==> config.mk <==
export PLATFORM = asap7
export DESIGN_NAME = taintcell_shadow_ram_flat
export DESIGN_NICKNAME = d
export VERILOG_FILES = /design/src/rtl/taintcell_pkg.sv /design/src/rtl/taintcell_shadow_ram_if.sv /design/src/rtl/taintcell_scrub_fsm.sv /design/src/rtl/taintcell_shadow_ram.sv /design/src/flat_wrapper.sv
export SDC_FILE = /design/constraint.sdc
export NUM_CORES = 1
export LEC_CHECK = 0
export BUFFER_PORTS_ARGS = -buffer_cell BUFx2_ASAP7_75t_R
export CAP_MARGIN = 40
export CORE_ASPECT_RATIO = 1.1
export CORE_UTILIZATION = 56
export CORNER = TC
export DETAILED_ROUTE_END_ITERATION = 6
export PLACE_DENSITY = 0.81
export SYNTH_ARGS = -nofsm -noshare
export SYNTH_HDL_FRONTEND = slang
export SYNTH_SLANG_ARGS = --single-unit
==> constraint.sdc <==
# times in ps, capacitances in fF
create_clock -name CLK -period 500 [get_ports CLK]
set_input_delay 50 -clock CLK [delete_from_list [all_inputs] [get_ports CLK]]
set_output_delay 50 -clock CLK [all_outputs]
set_load 0.5 [all_outputs]
==> src/rtl/taintcell_pkg.sv <==
// rtl/taintcell_pkg.sv - shared state encoding, mode names and helpers for the shadow-taint RAM
//
// Purpose : common definitions imported by the scrub FSM and the shadow RAM top.
// Contents: scrub FSM state encoding, MODE name constants, word_nonzero().
package taintcell_pkg;

  // Scrub FSM state encoding
  localparam logic [0:0] ST_IDLE  = 1'b0;
  localparam logic [0:0] ST_SCRUB = 1'b1;

  // Write-enable taint handling modes
  localparam string MODE_COARSE  = "coarse";
  localparam string MODE_PRECISE = "precise";

  // Widest taint word word_nonzero() can judge; callers zero-extend to this.
  localparam int WORD_MAX = 64;

  function automatic logic word_nonzero(input logic [WORD_MAX-1:0] w);
    return |w;
  endfunction

endpackage

==> src/rtl/taintcell_shadow_ram_if.sv <==
// rtl/taintcell_shadow_ram_if.sv - port bundle of the shadow-taint RAM
//
// Purpose : groups the scrub handshake, read ports, write ports and taint count.
// Modports: master - the instrumented memory side driving requests
//           slave  - the shadow-taint RAM
interface taintcell_shadow_ram_if #(
  parameter int WIDTH    = 8,
  parameter int ABITS    = 4,
  parameter int RD_PORTS = 1,
  parameter int WR_PORTS = 1
) ();

  logic                      SCRUB_REQ;
  logic                      SCRUB_BUSY;
  logic [RD_PORTS-1:0]       RD_EN;
  logic [RD_PORTS-1:0]       RD_EN_taint;
  logic [RD_PORTS*ABITS-1:0] RD_ADDR;
  logic [RD_PORTS*ABITS-1:0] RD_ADDR_taint;
  logic [RD_PORTS*WIDTH-1:0] RD_DATA_taint;
  logic [WR_PORTS*WIDTH-1:0] WR_EN;
  logic [WR_PORTS*WIDTH-1:0] WR_EN_taint;
  logic [WR_PORTS*ABITS-1:0] WR_ADDR;
  logic [WR_PORTS*ABITS-1:0] WR_ADDR_taint;
  logic [WR_PORTS*WIDTH-1:0] WR_DATA_taint;
  logic [ABITS:0]            taint_sum;

  modport master (
    output SCRUB_REQ,
    output RD_EN, RD_EN_taint, RD_ADDR, RD_ADDR_taint,
    output WR_EN, WR_EN_taint, WR_ADDR, WR_ADDR_taint, WR_DATA_taint,
    input  SCRUB_BUSY, RD_DATA_taint, taint_sum
  );

  modport slave (
    input  SCRUB_REQ,
    input  RD_EN, RD_EN_taint, RD_ADDR, RD_ADDR_taint,
    input  WR_EN, WR_EN_taint, WR_ADDR, WR_ADDR_taint, WR_DATA_taint,
    output SCRUB_BUSY, RD_DATA_taint, taint_sum
  );

endinterface

==> src/rtl/taintcell_scrub_fsm.sv <==
// rtl/taintcell_scrub_fsm.sv - scrub sequencer that clears the taint array one word per cycle
//
// Purpose : walks a pointer over 0..SIZE-1 after reset or on request.
// Ports   : CLK, RST       - clock, asynchronous active-high reset
//           i_scrub_req    - single-cycle scrub request (ignored while scrubbing)
//           o_busy         - registered decode of the SCRUB state
//           o_block        - ports must be ignored this cycle (scrubbing or request edge)
//           o_clr_en       - clear word o_clr_idx at this edge
//           o_clr_idx      - word being cleared
module taintcell_scrub_fsm
  import taintcell_pkg::*;
#(
  parameter int ABITS = 4,
  parameter int SIZE  = 16
) (
  input  logic             CLK,
  input  logic             RST,
  input  logic             i_scrub_req,
  output logic             o_busy,
  output logic             o_block,
  output logic             o_clr_en,
  output logic [ABITS-1:0] o_clr_idx
);

  localparam logic [ABITS-1:0] LAST_IDX = ABITS'(SIZE - 1);

  logic [0:0]       r_state;
  logic [0:0]       w_state_nxt;
  logic [ABITS-1:0] r_ptr;
  logic [ABITS-1:0] w_ptr_nxt;
  logic             r_busy;

  always_comb begin
    w_state_nxt = r_state;
    w_ptr_nxt   = r_ptr;
    case (r_state)
      ST_SCRUB: begin
        if (r_ptr == LAST_IDX) begin
          w_state_nxt = ST_IDLE;
          w_ptr_nxt   = '0;
        end else begin
          w_ptr_nxt = r_ptr + ABITS'(1);
        end
      end
      default: begin
        if (i_scrub_req) begin
          w_state_nxt = ST_SCRUB;
          w_ptr_nxt   = '0;
        end
      end
    endcase
  end

  always_ff @(posedge CLK or posedge RST) begin
    if (RST) begin
      r_state <= ST_SCRUB;
      r_ptr   <= '0;
      r_busy  <= 1'b1;
    end else begin
      r_state <= w_state_nxt;
      r_ptr   <= w_ptr_nxt;
      // Busy follows the state register exactly, but is its own flop so
      // the output carries no decode logic.
      r_busy  <= (w_state_nxt == ST_SCRUB);
    end
  end

  assign o_busy    = r_busy;
  assign o_clr_en  = (r_state == ST_SCRUB);
  assign o_clr_idx = r_ptr;
  // The request edge itself already belongs to the scrub: ports are dropped there.
  assign o_block   = (r_state == ST_SCRUB) || i_scrub_req;

endmodule

==> src/rtl/taintcell_shadow_ram.sv <==
// rtl/taintcell_shadow_ram.sv - shadow-taint RAM with taint propagation and tainted-word count
//
// Purpose : one taint bit per data bit of a multi-port synchronous memory.
//           Propagates taint through reads and writes, keeps an incremental
//           count of tainted words, and scrubs itself after reset or request.
// Ports   : CLK, RST - clock, asynchronous active-high reset
//           bus      - taintcell_shadow_ram_if.slave (scrub handshake,
//                      RD_* read ports, WR_* write ports, taint_sum)
module taintcell_shadow_ram
  import taintcell_pkg::*;
#(
  parameter int    WIDTH    = 8,
  parameter int    ABITS    = 4,
  parameter int    SIZE     = 16,
  parameter int    OFFSET   = 0,
  parameter int    RD_PORTS = 1,
  parameter int    WR_PORTS = 1,
  parameter string MODE     = MODE_COARSE
) (
  input logic                   CLK,
  input logic                   RST,
  taintcell_shadow_ram_if.slave bus
);

  localparam bit               PRECISE = (MODE == MODE_PRECISE);
  localparam logic [ABITS-1:0] OFF     = ABITS'(OFFSET);
  localparam logic [ABITS:0]   SIZE_L  = (ABITS+1)'(SIZE);

  logic                      w_block;
  logic                      w_clr_en;
  logic                      w_busy;
  logic [ABITS-1:0]          w_clr_idx;

  // Storage has no reset: it is cleared by the scrub sequencer instead.
  logic [WIDTH-1:0]          r_mem [SIZE];

  logic [ABITS-1:0]          w_wr_idx [WR_PORTS];
  logic [WR_PORTS-1:0]       w_wr_ok;
  logic [WIDTH-1:0]          w_rd_val [RD_PORTS];
  logic [WIDTH-1:0]          w_new [SIZE];
  logic [SIZE-1:0]           w_hit;
  logic [ABITS:0]            w_inc;
  logic [ABITS:0]            w_dec;
  logic [ABITS:0]            r_sum;
  logic [RD_PORTS*WIDTH-1:0] r_rd;

  taintcell_scrub_fsm #(
    .ABITS (ABITS),
    .SIZE  (SIZE)
  ) u_scrub (
    .CLK         (CLK),
    .RST         (RST),
    .i_scrub_req (bus.SCRUB_REQ),
    .o_busy      (w_busy),
    .o_block     (w_block),
    .o_clr_en    (w_clr_en),
    .o_clr_idx   (w_clr_idx)
  );

  // Write index decode; subtraction wraps modulo 2^ABITS.
  always_comb begin
    w_wr_ok = '0;
    for (int p = 0; p < WR_PORTS; p++) begin
      w_wr_idx[p] = bus.WR_ADDR[p*ABITS +: ABITS] - OFF;
      w_wr_ok[p]  = ({1'b0, w_wr_idx[p]} < SIZE_L);
    end
  end

  // Read mux: an index that matches no stored word is out of range and
  // reads as fully tainted.
  always_comb begin : p_rd_mux
    logic [ABITS-1:0] idx;
    idx = '0;
    for (int i = 0; i < RD_PORTS; i++) begin
      idx         = bus.RD_ADDR[i*ABITS +: ABITS] - OFF;
      w_rd_val[i] = '1;
      for (int k = 0; k < SIZE; k++) begin
        if (idx == ABITS'(k)) begin
          w_rd_val[i] = r_mem[k] | {WIDTH{|bus.RD_ADDR_taint[i*ABITS +: ABITS]}};
        end
      end
    end
  end

  // Per-word write merge. Ports are folded in ascending order so the highest
  // port owns each enabled bit; in precise mode every port's enable taint is
  // also ORed in, since any of those writes might have happened.
  always_comb begin : p_merge
    logic [WIDTH-1:0] v;
    logic [WIDTH-1:0] acc;
    logic [WIDTH-1:0] en;
    logic [WIDTH-1:0] et;
    logic [WIDTH-1:0] d;
    w_hit = '0;
    v     = '0;
    acc   = '0;
    en    = '0;
    et    = '0;
    d     = '0;
    for (int k = 0; k < SIZE; k++) begin
      v   = r_mem[k];
      acc = '0;
      for (int p = 0; p < WR_PORTS; p++) begin
        en = bus.WR_EN[p*WIDTH +: WIDTH];
        et = bus.WR_EN_taint[p*WIDTH +: WIDTH];
        d  = bus.WR_DATA_taint[p*WIDTH +: WIDTH] |
             {WIDTH{|bus.WR_ADDR_taint[p*ABITS +: ABITS]}};
        if (!w_block && w_wr_ok[p] && (w_wr_idx[p] == ABITS'(k))) begin
          w_hit[k] = 1'b1;
          if (PRECISE) begin
            v   = (v & ~en) | (d & en);
            acc = acc | et;
          end else if (|et) begin
            v = '1;
          end else begin
            v = (v & ~en) | (d & en);
          end
        end
      end
      w_new[k] = v | acc;
    end
  end

  // Incremental count: only words written this cycle can change state, and
  // each is judged once on its merged value.
  always_comb begin
    w_inc = '0;
    w_dec = '0;
    for (int k = 0; k < SIZE; k++) begin
      if (w_hit[k]) begin
        if (!word_nonzero(WORD_MAX'(r_mem[k])) && word_nonzero(WORD_MAX'(w_new[k]))) begin
          w_inc = w_inc + (ABITS+1)'(1);
        end
        if (word_nonzero(WORD_MAX'(r_mem[k])) && !word_nonzero(WORD_MAX'(w_new[k]))) begin
          w_dec = w_dec + (ABITS+1)'(1);
        end
      end
    end
  end

  always_ff @(posedge CLK) begin
    for (int k = 0; k < SIZE; k++) begin
      if (w_clr_en && (w_clr_idx == ABITS'(k))) begin
        r_mem[k] <= '0;
      end else if (w_hit[k]) begin
        r_mem[k] <= w_new[k];
      end
    end
  end

  always_ff @(posedge CLK or posedge RST) begin
    if (RST) begin
      r_sum <= '0;
    end else if (w_block) begin
      r_sum <= '0;
    end else begin
      r_sum <= r_sum + w_inc - w_dec;
    end
  end

  // Read registers sample the array before this edge's writes (read-first).
  always_ff @(posedge CLK or posedge RST) begin
    if (RST) begin
      r_rd <= '0;
    end else begin
      for (int i = 0; i < RD_PORTS; i++) begin
        if (w_block) begin
          if (bus.RD_EN[i] || bus.RD_EN_taint[i]) begin
            r_rd[i*WIDTH +: WIDTH] <= '0;
          end
        end else if (bus.RD_EN_taint[i]) begin
          r_rd[i*WIDTH +: WIDTH] <= '1;
        end else if (bus.RD_EN[i]) begin
          r_rd[i*WIDTH +: WIDTH] <= w_rd_val[i];
        end
      end
    end
  end

  assign bus.RD_DATA_taint = r_rd;
  assign bus.taint_sum     = r_sum;
  assign bus.SCRUB_BUSY    = w_busy;

endmodule

==> src/flat_wrapper.sv <==
// flat-port wrapper written by rule: the top's interface ports become plain ports
module taintcell_shadow_ram_flat import taintcell_pkg::*;
#(
  parameter int    WIDTH    = 8,
  parameter int    ABITS    = 4,
  parameter int    SIZE     = 16,
  parameter int    OFFSET   = 0,
  parameter int    RD_PORTS = 1,
  parameter int    WR_PORTS = 1,
  parameter string MODE     = MODE_COARSE
)
  (CLK, RST, bus_SCRUB_REQ, bus_RD_EN, bus_RD_EN_taint, bus_RD_ADDR, bus_RD_ADDR_taint, bus_WR_EN, bus_WR_EN_taint, bus_WR_ADDR, bus_WR_ADDR_taint, bus_WR_DATA_taint, bus_SCRUB_BUSY, bus_RD_DATA_taint, bus_taint_sum);
  taintcell_shadow_ram_if #(.WIDTH(WIDTH), .ABITS(ABITS), .RD_PORTS(RD_PORTS), .WR_PORTS(WR_PORTS)) bus_i ();
  input logic CLK;
  input logic RST;
  input wire logic [$bits(bus_i.SCRUB_REQ)-1:0] bus_SCRUB_REQ;
  input wire logic [$bits(bus_i.RD_EN)-1:0] bus_RD_EN;
  input wire logic [$bits(bus_i.RD_EN_taint)-1:0] bus_RD_EN_taint;
  input wire logic [$bits(bus_i.RD_ADDR)-1:0] bus_RD_ADDR;
  input wire logic [$bits(bus_i.RD_ADDR_taint)-1:0] bus_RD_ADDR_taint;
  input wire logic [$bits(bus_i.WR_EN)-1:0] bus_WR_EN;
  input wire logic [$bits(bus_i.WR_EN_taint)-1:0] bus_WR_EN_taint;
  input wire logic [$bits(bus_i.WR_ADDR)-1:0] bus_WR_ADDR;
  input wire logic [$bits(bus_i.WR_ADDR_taint)-1:0] bus_WR_ADDR_taint;
  input wire logic [$bits(bus_i.WR_DATA_taint)-1:0] bus_WR_DATA_taint;
  output wire logic [$bits(bus_i.SCRUB_BUSY)-1:0] bus_SCRUB_BUSY;
  output wire logic [$bits(bus_i.RD_DATA_taint)-1:0] bus_RD_DATA_taint;
  output wire logic [$bits(bus_i.taint_sum)-1:0] bus_taint_sum;
  assign bus_i.SCRUB_REQ = bus_SCRUB_REQ;
  assign bus_i.RD_EN = bus_RD_EN;
  assign bus_i.RD_EN_taint = bus_RD_EN_taint;
  assign bus_i.RD_ADDR = bus_RD_ADDR;
  assign bus_i.RD_ADDR_taint = bus_RD_ADDR_taint;
  assign bus_i.WR_EN = bus_WR_EN;
  assign bus_i.WR_EN_taint = bus_WR_EN_taint;
  assign bus_i.WR_ADDR = bus_WR_ADDR;
  assign bus_i.WR_ADDR_taint = bus_WR_ADDR_taint;
  assign bus_i.WR_DATA_taint = bus_WR_DATA_taint;
  assign bus_SCRUB_BUSY = bus_i.SCRUB_BUSY;
  assign bus_RD_DATA_taint = bus_i.RD_DATA_taint;
  assign bus_taint_sum = bus_i.taint_sum;
  taintcell_shadow_ram #(.WIDTH(WIDTH), .ABITS(ABITS), .SIZE(SIZE), .OFFSET(OFFSET), .RD_PORTS(RD_PORTS), .WR_PORTS(WR_PORTS), .MODE(MODE)) u_core (.CLK(CLK), .RST(RST), .bus(bus_i));
endmodule
==> results of run 1 <==
[cells by family after synthesis]
kind of cell | synth area share
flops | 0.299
xor+xnor | 0.00326
simple gates | 0.253
fa+ha+maj | 0.00276
other cells | 0.000296
buf+inv | 0.0617
compound gates | 0.380
[cell usage after synthesis, types with 2 or more instances]
| library cell | number | area (µm²) |
|---|---|---|
| NAND2x1 | 55 | 4.81 |
| NOR2x1 | 40 | 3.50 |
| AOI21x1 | 13 | 1.52 |
| OA211x2 | 16 | 1.87 |
| AND2x2 | 43 | 3.76 |
| AOI22x1 | 4 | 0.583 |
| AO222x2 | 10 | 1.75 |
| OA21x2 | 93 | 9.49 |
| OAI22x1 | 107 | 15.6 |
| OR2x2 | 57 | 4.99 |
| DFFASRHQNx1 | 18 | 6.82 |
| DFFHQNx1 | 128 | 37.3 |
| AND4x1 | 46 | 4.69 |
| AOI211x1 | 10 | 1.75 |
| BUFx12f | 2 | 0.525 |
| AO21x1 | 83 | 7.26 |
| NAND3x1 | 4 | 0.642 |
| AO211x2 | 10 | 2.33 |
| NOR3x1 | 5 | 0.802 |
| AO221x1 | 21 | 3.06 |
| OA222x2 | 6 | 1.05 |
| AO22x1 | 4 | 0.525 |
| BUFx2 | 85 | 6.20 |
| INVx1 | 38 | 1.66 |
| AND3x1 | 34 | 2.97 |
| OA33x2 | 3 | 0.437 |
| BUFx3 | 5 | 0.437 |
| FAx1 | 2 | 0.408 |
| AO32x1 | 19 | 2.22 |
| XNOR2x2 | 2 | 0.321 |
| OR4x1 | 31 | 3.16 |
| OR5x1 | 24 | 2.80 |
| BUFx6f | 2 | 0.292 |
| OA22x2 | 14 | 2.04 |
| AND5x1 | 20 | 2.33 |
| OR3x1 | 31 | 2.71 |
| OAI21x1 | 37 | 4.32 |
[per-stage QoR]
step	hold WS [ps]	total power, mW	utilization	setup slack [ps]	cells
5_1_grt	11.2	2.09	0.703	-54.7	1545
3_5_place_dp	57.5	1.69	0.677	-69.6	1504
2_1_floorplan	53.9	1.43	-	-47.5	1144
4_1_cts	11.4	2.02	0.703	-36.0	1545
6_report	11.9	2.05	0.703	-45.5	1545
3_3_place_gp	56.6	1.68	0.677	-58.3	1504
[worst max path at each step]
stage | cells after the start | start | slack, ps | end
2_1_floorplan | 16 | bus_WR_EN_taint[3] | -48 | u_core.bus.taint_sum[3]$_DFF_PP0_
3_3_place_gp | 15 | bus_WR_ADDR_taint[1] | -58 | u_core.bus.taint_sum[3]$_DFF_PP0_
3_5_place_dp | 15 | bus_WR_ADDR_taint[1] | -70 | u_core.bus.taint_sum[3]$_DFF_PP0_
4_1_cts | 16 | u_core.u_scrub.o_busy$_DFF_PP1_ | -36 | u_core.bus.taint_sum[3]$_DFF_PP0_
5_1_grt | 16 | u_core.u_scrub.o_busy$_DFF_PP1_ | -55 | u_core.bus.taint_sum[3]$_DFF_PP0_
6_report | 16 | u_core.u_scrub.o_busy$_DFF_PP1_ | -45 | u_core.bus.taint_sum[3]$_DFF_PP0_
[registers in the layout (all words and copies together) (netlist names)]
register and flops:
u_core.r_mem 128, u_core.bus.RD_DATA_taint 8, u_core.u_scrub.o_clr_idx 4, u_core.bus.taint_sum 5
u_core.u_scrub.o_busy 1
[power breakdown]
group          total (mW)  switching [mW]  internal [mW]  leakage [nW]
clock network       0.330           0.148          0.182          7.23
logic               0.941           0.449          0.492           159
registers           0.781           0.173          0.608          31.3
total                2.05           0.769           1.28           197
[tightest hold or removal path: cells and delay by family]
| kind | cells | cell delay (ps) |
|---|---|---|
| buffers and inverters | 3 | 90 |
[layout make-up]
| class | instances | area, µm² |
|---|---|---|
| multi-input cells | 848 | 95.1 |
| flip-flops and latches | 146 | 44.1 |
| repair buffers | 339 | 31.0 |
| clock inverters | 10 | 1.09 |
| inverters | 38 | 1.69 |
| fillers | 1222 | 76.9 |
| well taps | 124 | 3.62 |
| tie cells | 18 | 0.787 |
| clock buffers | 22 | 4.20 |
[layer usage]
| metal | share of wire | global-route usage |
|---|---|---|
| M3 | 0.48 | 0.337 |
| M4 | 0.18 | 0.0638 |
| M5 | 0.049 | 0.0525 |
| M7 | 0 | 0 |
| M6 | 0.00085 | 0 |
| M2 | 0.29 | 0.367 |
[timing repair]
action / CTS / global route
setup buffers: 6 / 0
cloned: 0 / 0
setup endpoints to repair: 3 / 3
pin swaps: 18 / 4
endpoints found under the hold margin: 20 / 0
hold buffers: 3 / 0
resized for setup: 13 / 0
==> summary.md, run 1 <==
| Metric | Value |
|---|---|
| Status | finished, violations left |
| Failing checks | setup timing |
| Commonest non-fill, non-tap cell in the layout | BUFx3 |
| Req. time, crit path | 573 ps |
| Final design instance area without fill | 182 µm² |
| Seq/Total Area, Yosys | 0.299 |
| Hold Violations, Final | 0 |
| Core Area | 259 µm² |
| Syn Area/Cell | 0.131 µm² |
| Total track usage | 0.168 |
| FFs w/ async S/R, synth | 0.123 |
| Die ar. | 333 µm² |
| Via/cell ratio | 9.16 |
| Die H | 19.0 µm |
| Setup violations, final | 3 |
| CTS tree | done |
| # DRC | 0 |
| Final TNS setup | -99.3 ps |
| Crit-path cells | BUFx3 > NAND2x2 > BUFx3 > OR3x1 > OR4x1 > OA33x2 > OA211x2 > AND5x2 > AND3x4 > NOR2x2 > OR2x2 > FAx1 > FAx1 > XNOR2x2 > XNOR2x2 > AND2x2 |
| Arr. time, crit path | 618 ps |
| Cell family with most CP delay | simple AND/OR/NAND/NOR gates |
| FF-to-FF path depth | 16 |
| DRT iter0 DRCs | 437 |
| Routed WL | 4690 µm |
| Synth-to-Final Area Change | 23.0% |
| Ant diodes | 0 |
| Worst Setup End Kind | register |
| CTS clk-pin slew, worst paths | 17 ps |
| Max-Cap Viols | 0 |
| WL M3 | 2260 µm |
| Syn Inst Count | 1127 |
| CP bufs+invs | 2 |
| Worst setup margin | -45.5 ps |
| Placer congestion estimate | 0.664 |
| Most frequent cells in the layout | BUFx3 (239), DFFHQNx1 (128), OAI22x1 (107) |
| Peak Freq | 1830 MHz |
| Die width | 17.5 µm |
| PwrDens | 11300 mW/mm² |
| Vias in the first global route | 12.4k |
| Port-buffer cells | 58 |
| Critical path class | reg2reg |
| M2 WL | 1360 µm |
| R2r endpoint | u_core.bus.taint_sum[3]$_DFF_PP0_ |
| Worst setup SP type | register |
| Post-Syn Area | 148 µm² |
| Min-Delay Path Class | in2async |
| Dpl hpwl | 3640 µm |
| Worst path max stage delay | 62 ps |
| LEAKAGE | 197 nW |
| Unrepaired setup endpoints after global routing | yes |
| FF+latch count, synth | 146 |
| First-pass GRT wire length | 6960 µm |
| Slowest cell on the critical path | DFFASRHQNx1 |
| Routed Antenna Nets | 0 |
| Starting density of the core | 0.571 |
| Worst-Margin Slew | 147 ps |
| Syn. warnings | 1 |
| Final net count | 1455 |
| Final period utilization | 1.09 |
| Cell Area, Placed | 175 µm² |
| R2R Setup Slk | -45 ps |
| Rows | 62 |
| Maximum root-to-sink buffer count | 2 |
| Clock latency at the later pin of the worst-skew pair | 90 ps |
| Setup Skew | 7.11 ps |
| Htree depth | 4 |
| TritonCTS Buffers | 17 |
| First drt pass iteration count | 6 |
| Synth unique cells | 42 |
| Max FO, Critical Path | 7 |
| Fin. max-slew vios | 0 |
| Peak VDD IR | 0.00641 V |
| Total grt overflow | 0 |
| M4 WL | 847 µm |
| Routed length per placed instance | 3.04 µm |
| Main synth FF type | DFFHQNx1 |
| Via Count | 14.2k |
| Ports | 59 |
| Rel. slew slack | 0.539 |
| Reg2reg start | u_core.u_scrub.o_busy$_DFF_PP1_ |
| Clock sinks | 146 |
| Clk root buf | BUFx4 |
| Minimum clock period | 545 ps |
| Layout cell share with drive strength beyond 1 | 0.450 |
| Largest net degree at the start of global routing | 19 |
No activity file was read; power rests on OpenSTA's default activity.
==> run 2, diff against run 1 <==
--- a/config.mk
+++ b/config.mk
@@ -8,10 +8,11 @@
 export BUFFER_PORTS_ARGS = -buffer_cell BUFx2_ASAP7_75t_R
 export CAP_MARGIN = 40
 export CORE_ASPECT_RATIO = 1.1
-export CORE_UTILIZATION = 56
+export CORE_UTILIZATION = 45
 export CORNER = TC
 export DETAILED_ROUTE_END_ITERATION = 6
-export PLACE_DENSITY = 0.81
+export PLACE_DENSITY = 0.68
+export REMOVE_ABC_BUFFERS = 1
 export SYNTH_ARGS = -nofsm -noshare
 export SYNTH_HDL_FRONTEND = slang
 export SYNTH_SLANG_ARGS = --single-unit
==> run 2 against run 1 <==
Against the previous run:
- sequential share of layout area grew 0.32 points
- worst hold slack better by 1.2 ps
- the flow still finishes with violations (setup timing)
- first-iteration DRC count increased by 1.1%
- register-to-register slack better by 6 ps
==> summary.md, run 2 (synthesis gave the netlist of run 1 again) <==
| Metric | Value |
|---|---|
| Status | finished, violations left |
| Failing checks | setup timing |
| Req. time, crit path | 572 ps |
| Clk root buf | BUFx4 |
| Largest register FFs | 128 |
| Worst-Margin Slew | 187 ps |
| LEAKAGE | 192 nW |
| Ports | 59 |
| Storage cell area | 44.1 µm² |
| Maximum root-to-sink buffer count | 2 |
| Most flops, register | u_core.r_mem |
| Die ar. | 405 µm² |
| Clock latency at the later pin of the worst-skew pair | 89 ps |
| Hold Violations, Final | 0 |
| Via Count | 14.0k |
| DRT iter0 DRCs | 442 |
| Arr. time, crit path | 611 ps |
| Htree depth | 4 |
| Rows | 70 |
| # DRC | 0 |
| Critical path class | reg2reg |
| Fin. max-slew vios | 0 |
| Dpl hpwl | 3790 µm |
| Final net count | 1433 |
| Hold WS | 13.1 ps |
| Routed WL | 4900 µm |
| Min-Delay Path Class | in2reg |
| CP dominant cell by count | OR4x1 |
| Final core area utilization | 0.551 |
| PwrDens | 11400 mW/mm² |
| Ant diodes | 0 |
| Commonest non-fill, non-tap cell in the layout | BUFx3 |
| Worst Setup End Kind | register |
| Via/cell ratio | 9.10 |
| CTS clk-pin slew, worst paths | 17 ps |
| Worst setup margin | -39.2 ps |
| CTS tree | done |
| Die width | 19.3 µm |
| Starting density of the core | 0.454 |
| Routed Antenna Nets | 0 |
| Setup violations, final | 3 |
| Layout cell share with drive strength beyond 1 | 0.439 |
| Core Area | 326 µm² |
| Max-Cap Viols | 0 |
| Slowest cell on the critical path | DFFASRHQNx1 |
| Die H | 21.0 µm |
| Minimum clock period | 539 ps |
| Total grt overflow | 0 |
| Multi-input gate area | 94.9 µm² |
| Final period utilization | 1.08 |
| TritonCTS Buffers | 17 |
| First drt pass iteration count | 6 |
| Worst path max stage delay | 72 ps |
| Final TNS setup | -69.9 ps |
| Worst setup SP type | register |
| Crit-path cells | NAND2x1 > BUFx3 > OR4x1 > BUFx3 > OR4x1 > OR4x1 > AOI22x1 > OA211x2 > AND5x2 > OR2x2 > FAx1 > FAx1 > XNOR2x2 > XNOR2x2 > AND2x2 |
| Peak VDD IR | 0.00331 V |
| First-pass GRT wire length | 7020 µm |
| Vias in the first global route | 11.9k |
| Peak Freq | 1850 MHz |
| Setup Skew | 6.30 ps |
| Largest net degree at the start of global routing | 23 |
| Placer congestion estimate | 0.704 |
| Clock sinks | 146 |
| Routed length per placed instance | 3.18 µm |
| Total track usage | 0.144 |
| Most frequent cells in the layout | BUFx3 (227), DFFHQNx1 (128), OAI22x1 (107) |
| Fillers | 1704 |
| Rel. slew slack | 0.415 |
| Unrepaired setup endpoints after global routing | yes |
| Port-buffer cells | 58 |
| Synth-to-Final Area Change | 21.4% |
| Tot Pwr | 2.04 mW |
| Max FO, Critical Path | 4 |
==> run 2: metal layers <==
layer,GRT usage,part of all wire,routed length [µm],vias up
M3,0.298,0.50,2440,1395
M6,0,0.0014,7,2
M5,0.0354,0.029,142,12
M4,0.0496,0.15,751,160
M7,0,0.00082,4,-
M1,-,-,-,4871
M2,0.317,0.32,1550,7561
==> run 2: critical path, delay by kind of cell, from the launching register on <==
family	cells	cell delay, ps
AND/OR/NAND/NOR	7	222
flip-flops	1	72
XOR/XNOR	2	71
adder cells (fa/ha/maj)	2	59
buffers and inverters	2	51
AO/OA/AOI/OAI	2	46
==> run 2: final timing paths <==
| path | slack (ps) | startpoint | end | cells after the start |
|---|---|---|---|---|
| worst max-delay path | -39 | u_core.u_scrub.o_busy$_DFF_PP1_ | u_core.bus.taint_sum[3]$_DFF_PP0_ | 15 |
| worst min-delay path | 13 | bus_RD_EN_taint | u_core.bus.RD_DATA_taint[5]$_DFFE_PP0P_ | 4 |
| worst max register to register | -39 | u_core.u_scrub.o_busy$_DFF_PP1_ | u_core.bus.taint_sum[3]$_DFF_PP0_ | 15 |
| max in group asynchronous | 410 | RST | u_core.u_scrub.o_busy$_DFF_PP1_ | 3 |
| worst min register to register | 57 | u_core.bus.RD_DATA_taint[0]$_DFFE_PP0P_ | u_core.bus.RD_DATA_taint[0]$_DFFE_PP0P_ | 1 |
| min in group asynchronous | 14 | RST | u_core.bus.RD_DATA_taint[6]$_DFFE_PP0P_ | 3 |
==> run 2: per-stage QoR <==
stage / area, µm² / cells / setup WS, ps
final: 179 / 1539 / -39.2
after global routing: 179 / 1539 / -49.3
after CTS: 179 / 1539 / -39.4
after detailed placement: 173 / 1502 / -70.7
after global placement: 173 / 1502 / -63.9
after floorplan: 141 / 1050 / -145
==> run 2: layout make-up <==
cell class                 count  area share
multi-input combinational    848       0.529
sequential                   146       0.246
timing repair buffer         317       0.159
clock buffer                  22      0.0242
tap                          140      0.0228
inverter                      38     0.00935
clock inverter                10     0.00480
tie                           18     0.00439
==> run 2: report_power, final <==
part	internal [mW]	switching, mW	leakage [nW]
clock	0.187	0.153	7.43
sequential	0.608	0.169	31.3
combinational	0.481	0.441	153
total	1.28	0.762	192
==> run 2: what timing repair did <==
| action | in CTS | in global routing |
|---|---|---|
| hold buffers | 3 | 0 |
| cloned | 0 | 0 |
| endpoints found under the hold margin | 20 | 0 |
| pin swaps | 18 | 6 |
| setup endpoints to repair | 3 | 3 |
| resized for setup | 8 | 0 |
| setup buffers | 2 | 0 |
==> run 3, diff against run 2 <==
--- a/config.mk
+++ b/config.mk
@@ -7,11 +7,11 @@
 export LEC_CHECK = 0
 export BUFFER_PORTS_ARGS = -buffer_cell BUFx2_ASAP7_75t_R
 export CAP_MARGIN = 40
-export CORE_ASPECT_RATIO = 1.1
-export CORE_UTILIZATION = 45
+export CORE_ASPECT_RATIO = 0.5
+export CORE_UTILIZATION = 35
 export CORNER = TC
 export DETAILED_ROUTE_END_ITERATION = 6
-export PLACE_DENSITY = 0.68
+export PLACE_DENSITY = 0.57
 export REMOVE_ABC_BUFFERS = 1
 export SYNTH_ARGS = -nofsm -noshare
 export SYNTH_HDL_FRONTEND = slang
==> run 3 against run 2 <==
Against the previous run:
- the flow still finishes with violations (setup timing)
- final cell count is 1.2% higher
- clock power is 28% higher
- critical path depth is 1 higher
- critical path type unchanged
==> summary.md, run 3 (synthesis gave the netlist of run 1 again) <==
| Metric | Value |
|---|---|
| Final design instance area without fill | 183 µm² |
| Starting density of the core | 0.356 |
| Minimum clock period | 554 ps |
| Core Area | 415 µm² |
| # DRC | 0 |
| M2 WL | 1920 µm |
| Fin. max-slew vios | 0 |
| Die ar. | 513 µm² |
| Clk root buf | BUFx8 |
| CTS tree | done |
| FF-to-FF path depth | 16 |
| Rel. slew slack | 0.490 |
| Tot Pwr | 2.19 mW |
| Beginning of the worst hold path | bus_RD_EN |
| Number of placed instances with taps included | 1521 |
| Synth-to-Final Area Change | 24.2% |
| Peak VDD IR | 0.00365 V |
| Maximum root-to-sink buffer count | 2 |
| Max FO, Critical Path | 3 |
| Min-Delay Path Class | in2reg |
| PwrDens | 11900 mW/mm² |
| Vias in the first global route | 12.2k |
| First-pass GRT wire length | 7560 µm |
| Htree depth | 4 |
| R2R Setup Slk | -54 ps |
| Fillers | 2054 |
| Die H | 16.5 µm |
| Critical path class | reg2reg |
| Failing checks | setup timing |
| Clock sinks | 146 |
| CTS clk-pin slew, worst paths | 14 ps |
| Routed WL | 5330 µm |
| Final net count | 1458 |
| M4 WL | 857 µm |
| Via Count | 14.3k |
| Clock latency at the later pin of the worst-skew pair | 82 ps |
| Hold WS | 6.62 ps |
| Worst setup margin | -54.0 ps |
| TritonCTS Buffers | 17 |
| Worst Setup End Kind | register |
| Placer congestion estimate | 0.693 |
| Arr. time, crit path | 613 ps |
| Ant diodes | 0 |
| WL M3 | 2400 µm |
| Most frequent cells in the layout | BUFx3 (252), DFFHQNx1 (128), OAI22x1 (107) |
| Max-Cap Viols | 0 |
| DRT iter0 DRCs | 436 |
| Hold Violations, Final | 0 |
| Largest net degree at the start of global routing | 20 |
| Ports | 59 |
| Most flops, register | u_core.r_mem |
| Worst setup SP type | register |
| Layout cell share with drive strength beyond 1 | 0.447 |
| Commonest non-fill, non-tap cell in the layout | BUFx3 |
| Peak Freq | 1810 MHz |
| R2r endpoint | u_core.bus.taint_sum[3]$_DFF_PP0_ |
| First drt pass iteration count | 4 |
| Routed length per placed instance | 3.42 µm |
| Via/cell ratio | 9.21 |
| Total track usage | 0.123 |
| Cell Area, Placed | 175 µm² |
| Rows | 53 |
| LEAKAGE | 199 nW |
| Hold Path Sink | u_core.bus.RD_DATA_taint[5]$_DFFE_PP0P_ |
| Port-buffer cells | 58 |
| Cell Count, Final, Fillers Out | 1557 |
| Hold path cells | 3 |
| Status | finished, violations left |
| Final period utilization | 1.11 |
| Dpl hpwl | 4190 µm |
| Reg2reg start | u_core.u_scrub.o_busy$_DFF_PP1_ |
| Unrepaired setup endpoints after global routing | yes |
| Worst-Margin Slew | 163 ps |
| CTS Hold Bufs | 0 |
| Largest register FFs | 128 |
| Setup violations, final | 3 |
| Setup Skew | 6.94 ps |
| Total grt overflow | 0 |
| Routed Antenna Nets | 0 |
| Req. time, crit path | 559 ps |
| Die width | 31.0 µm |
-- run 3: critical path, stage by stage (launching register included) --
cell and delay [ps]:
DFFASRHQNx1 69, NAND2x1 22, BUFx3 25, OR4x1 47, OR4x1 41, OR4x1 36
OA33x2 42, AND5x2 27, AND3x4 29, NOR2x2 10, OR2x2 22, FAx1 17
BUFx3 28, FAx1 24, XNOR2x2 43, XNOR2x2 28, AND2x2 19
-- run 3: final cells by class --
| type | instances | area, µm² | share of cell area |
|---|---|---|---|
| clock buffers | 19 | 5.69 | 0.0310 |
| clock inverters | 13 | 1.46 | 0.00795 |
| inverters | 38 | 1.66 | 0.00906 |
| multi-input cells | 848 | 94.9 | 0.517 |
| flip-flops and latches | 146 | 44.1 | 0.241 |
| well taps | 133 | 3.88 | 0.0211 |
| tie cells | 18 | 0.787 | 0.00429 |
| repair buffers | 342 | 30.9 | 0.169 |
-- run 3: timing repair --
item | in CTS | in global routing
setup endpoints to repair | 3 | 4
hold endpoints to repair | 0 | 0
pin swaps | 4 | 17
setup buffers | 1 | 3
cloned | 0 | 0
gates resized for setup | 3 | 5
-- run 3: metal layers --
metal / global-route usage / part of all wire / up-vias
M2: 0.285 / 0.36 / 7894
M7: 0 / 0 / -
M6: 0 / 0.00094 / 0
M1: - / - / 4921
M5: 0.0271 / 0.027 / 6
M3: 0.234 / 0.45 / 1337
M4: 0.0557 / 0.16 / 182
-- run 3: worst max-delay path by stage --
stage	start	endpoint	slack, ps	cells after the start
4_1_cts	u_core.u_scrub.o_busy$_DFF_PP1_	u_core.bus.taint_sum[3]$_DFF_PP0_	-49	16
3_3_place_gp	bus_WR_ADDR_taint[1]	u_core.bus.taint_sum[3]$_DFF_PP0_	-69	16
6_report	u_core.u_scrub.o_busy$_DFF_PP1_	u_core.bus.taint_sum[3]$_DFF_PP0_	-54	16
3_5_place_dp	bus_WR_ADDR_taint[1]	u_core.bus.taint_sum[3]$_DFF_PP0_	-72	16
2_1_floorplan	u_core.u_scrub.o_busy$_DFF_PP1_	u_core.bus.taint_sum[3]$_DFF_PP0_	-145	14
5_1_grt	u_core.u_scrub.o_busy$_DFF_PP1_	u_core.bus.taint_sum[3]$_DFF_PP0_	-61	16
-- run 3: metrics by stage --
step,utilization,setup slack (ps),setup TNS (ps)
final,0.442,-54.0,-109
after global routing,0.442,-61.5,-136
after CTS,0.440,-49.0,-110
after detailed placement,0.423,-72.4,-208
after global placement,0.423,-69.1,-190
after floorplan,-,-145,-464
-- run 3: power breakdown --
| group | total, mW | switching [mW] | internal, mW |
|---|---|---|---|
| Clock | 0.435 | 0.179 | 0.255 |
| Sequential | 0.773 | 0.163 | 0.610 |
| Combinational | 0.980 | 0.471 | 0.509 |
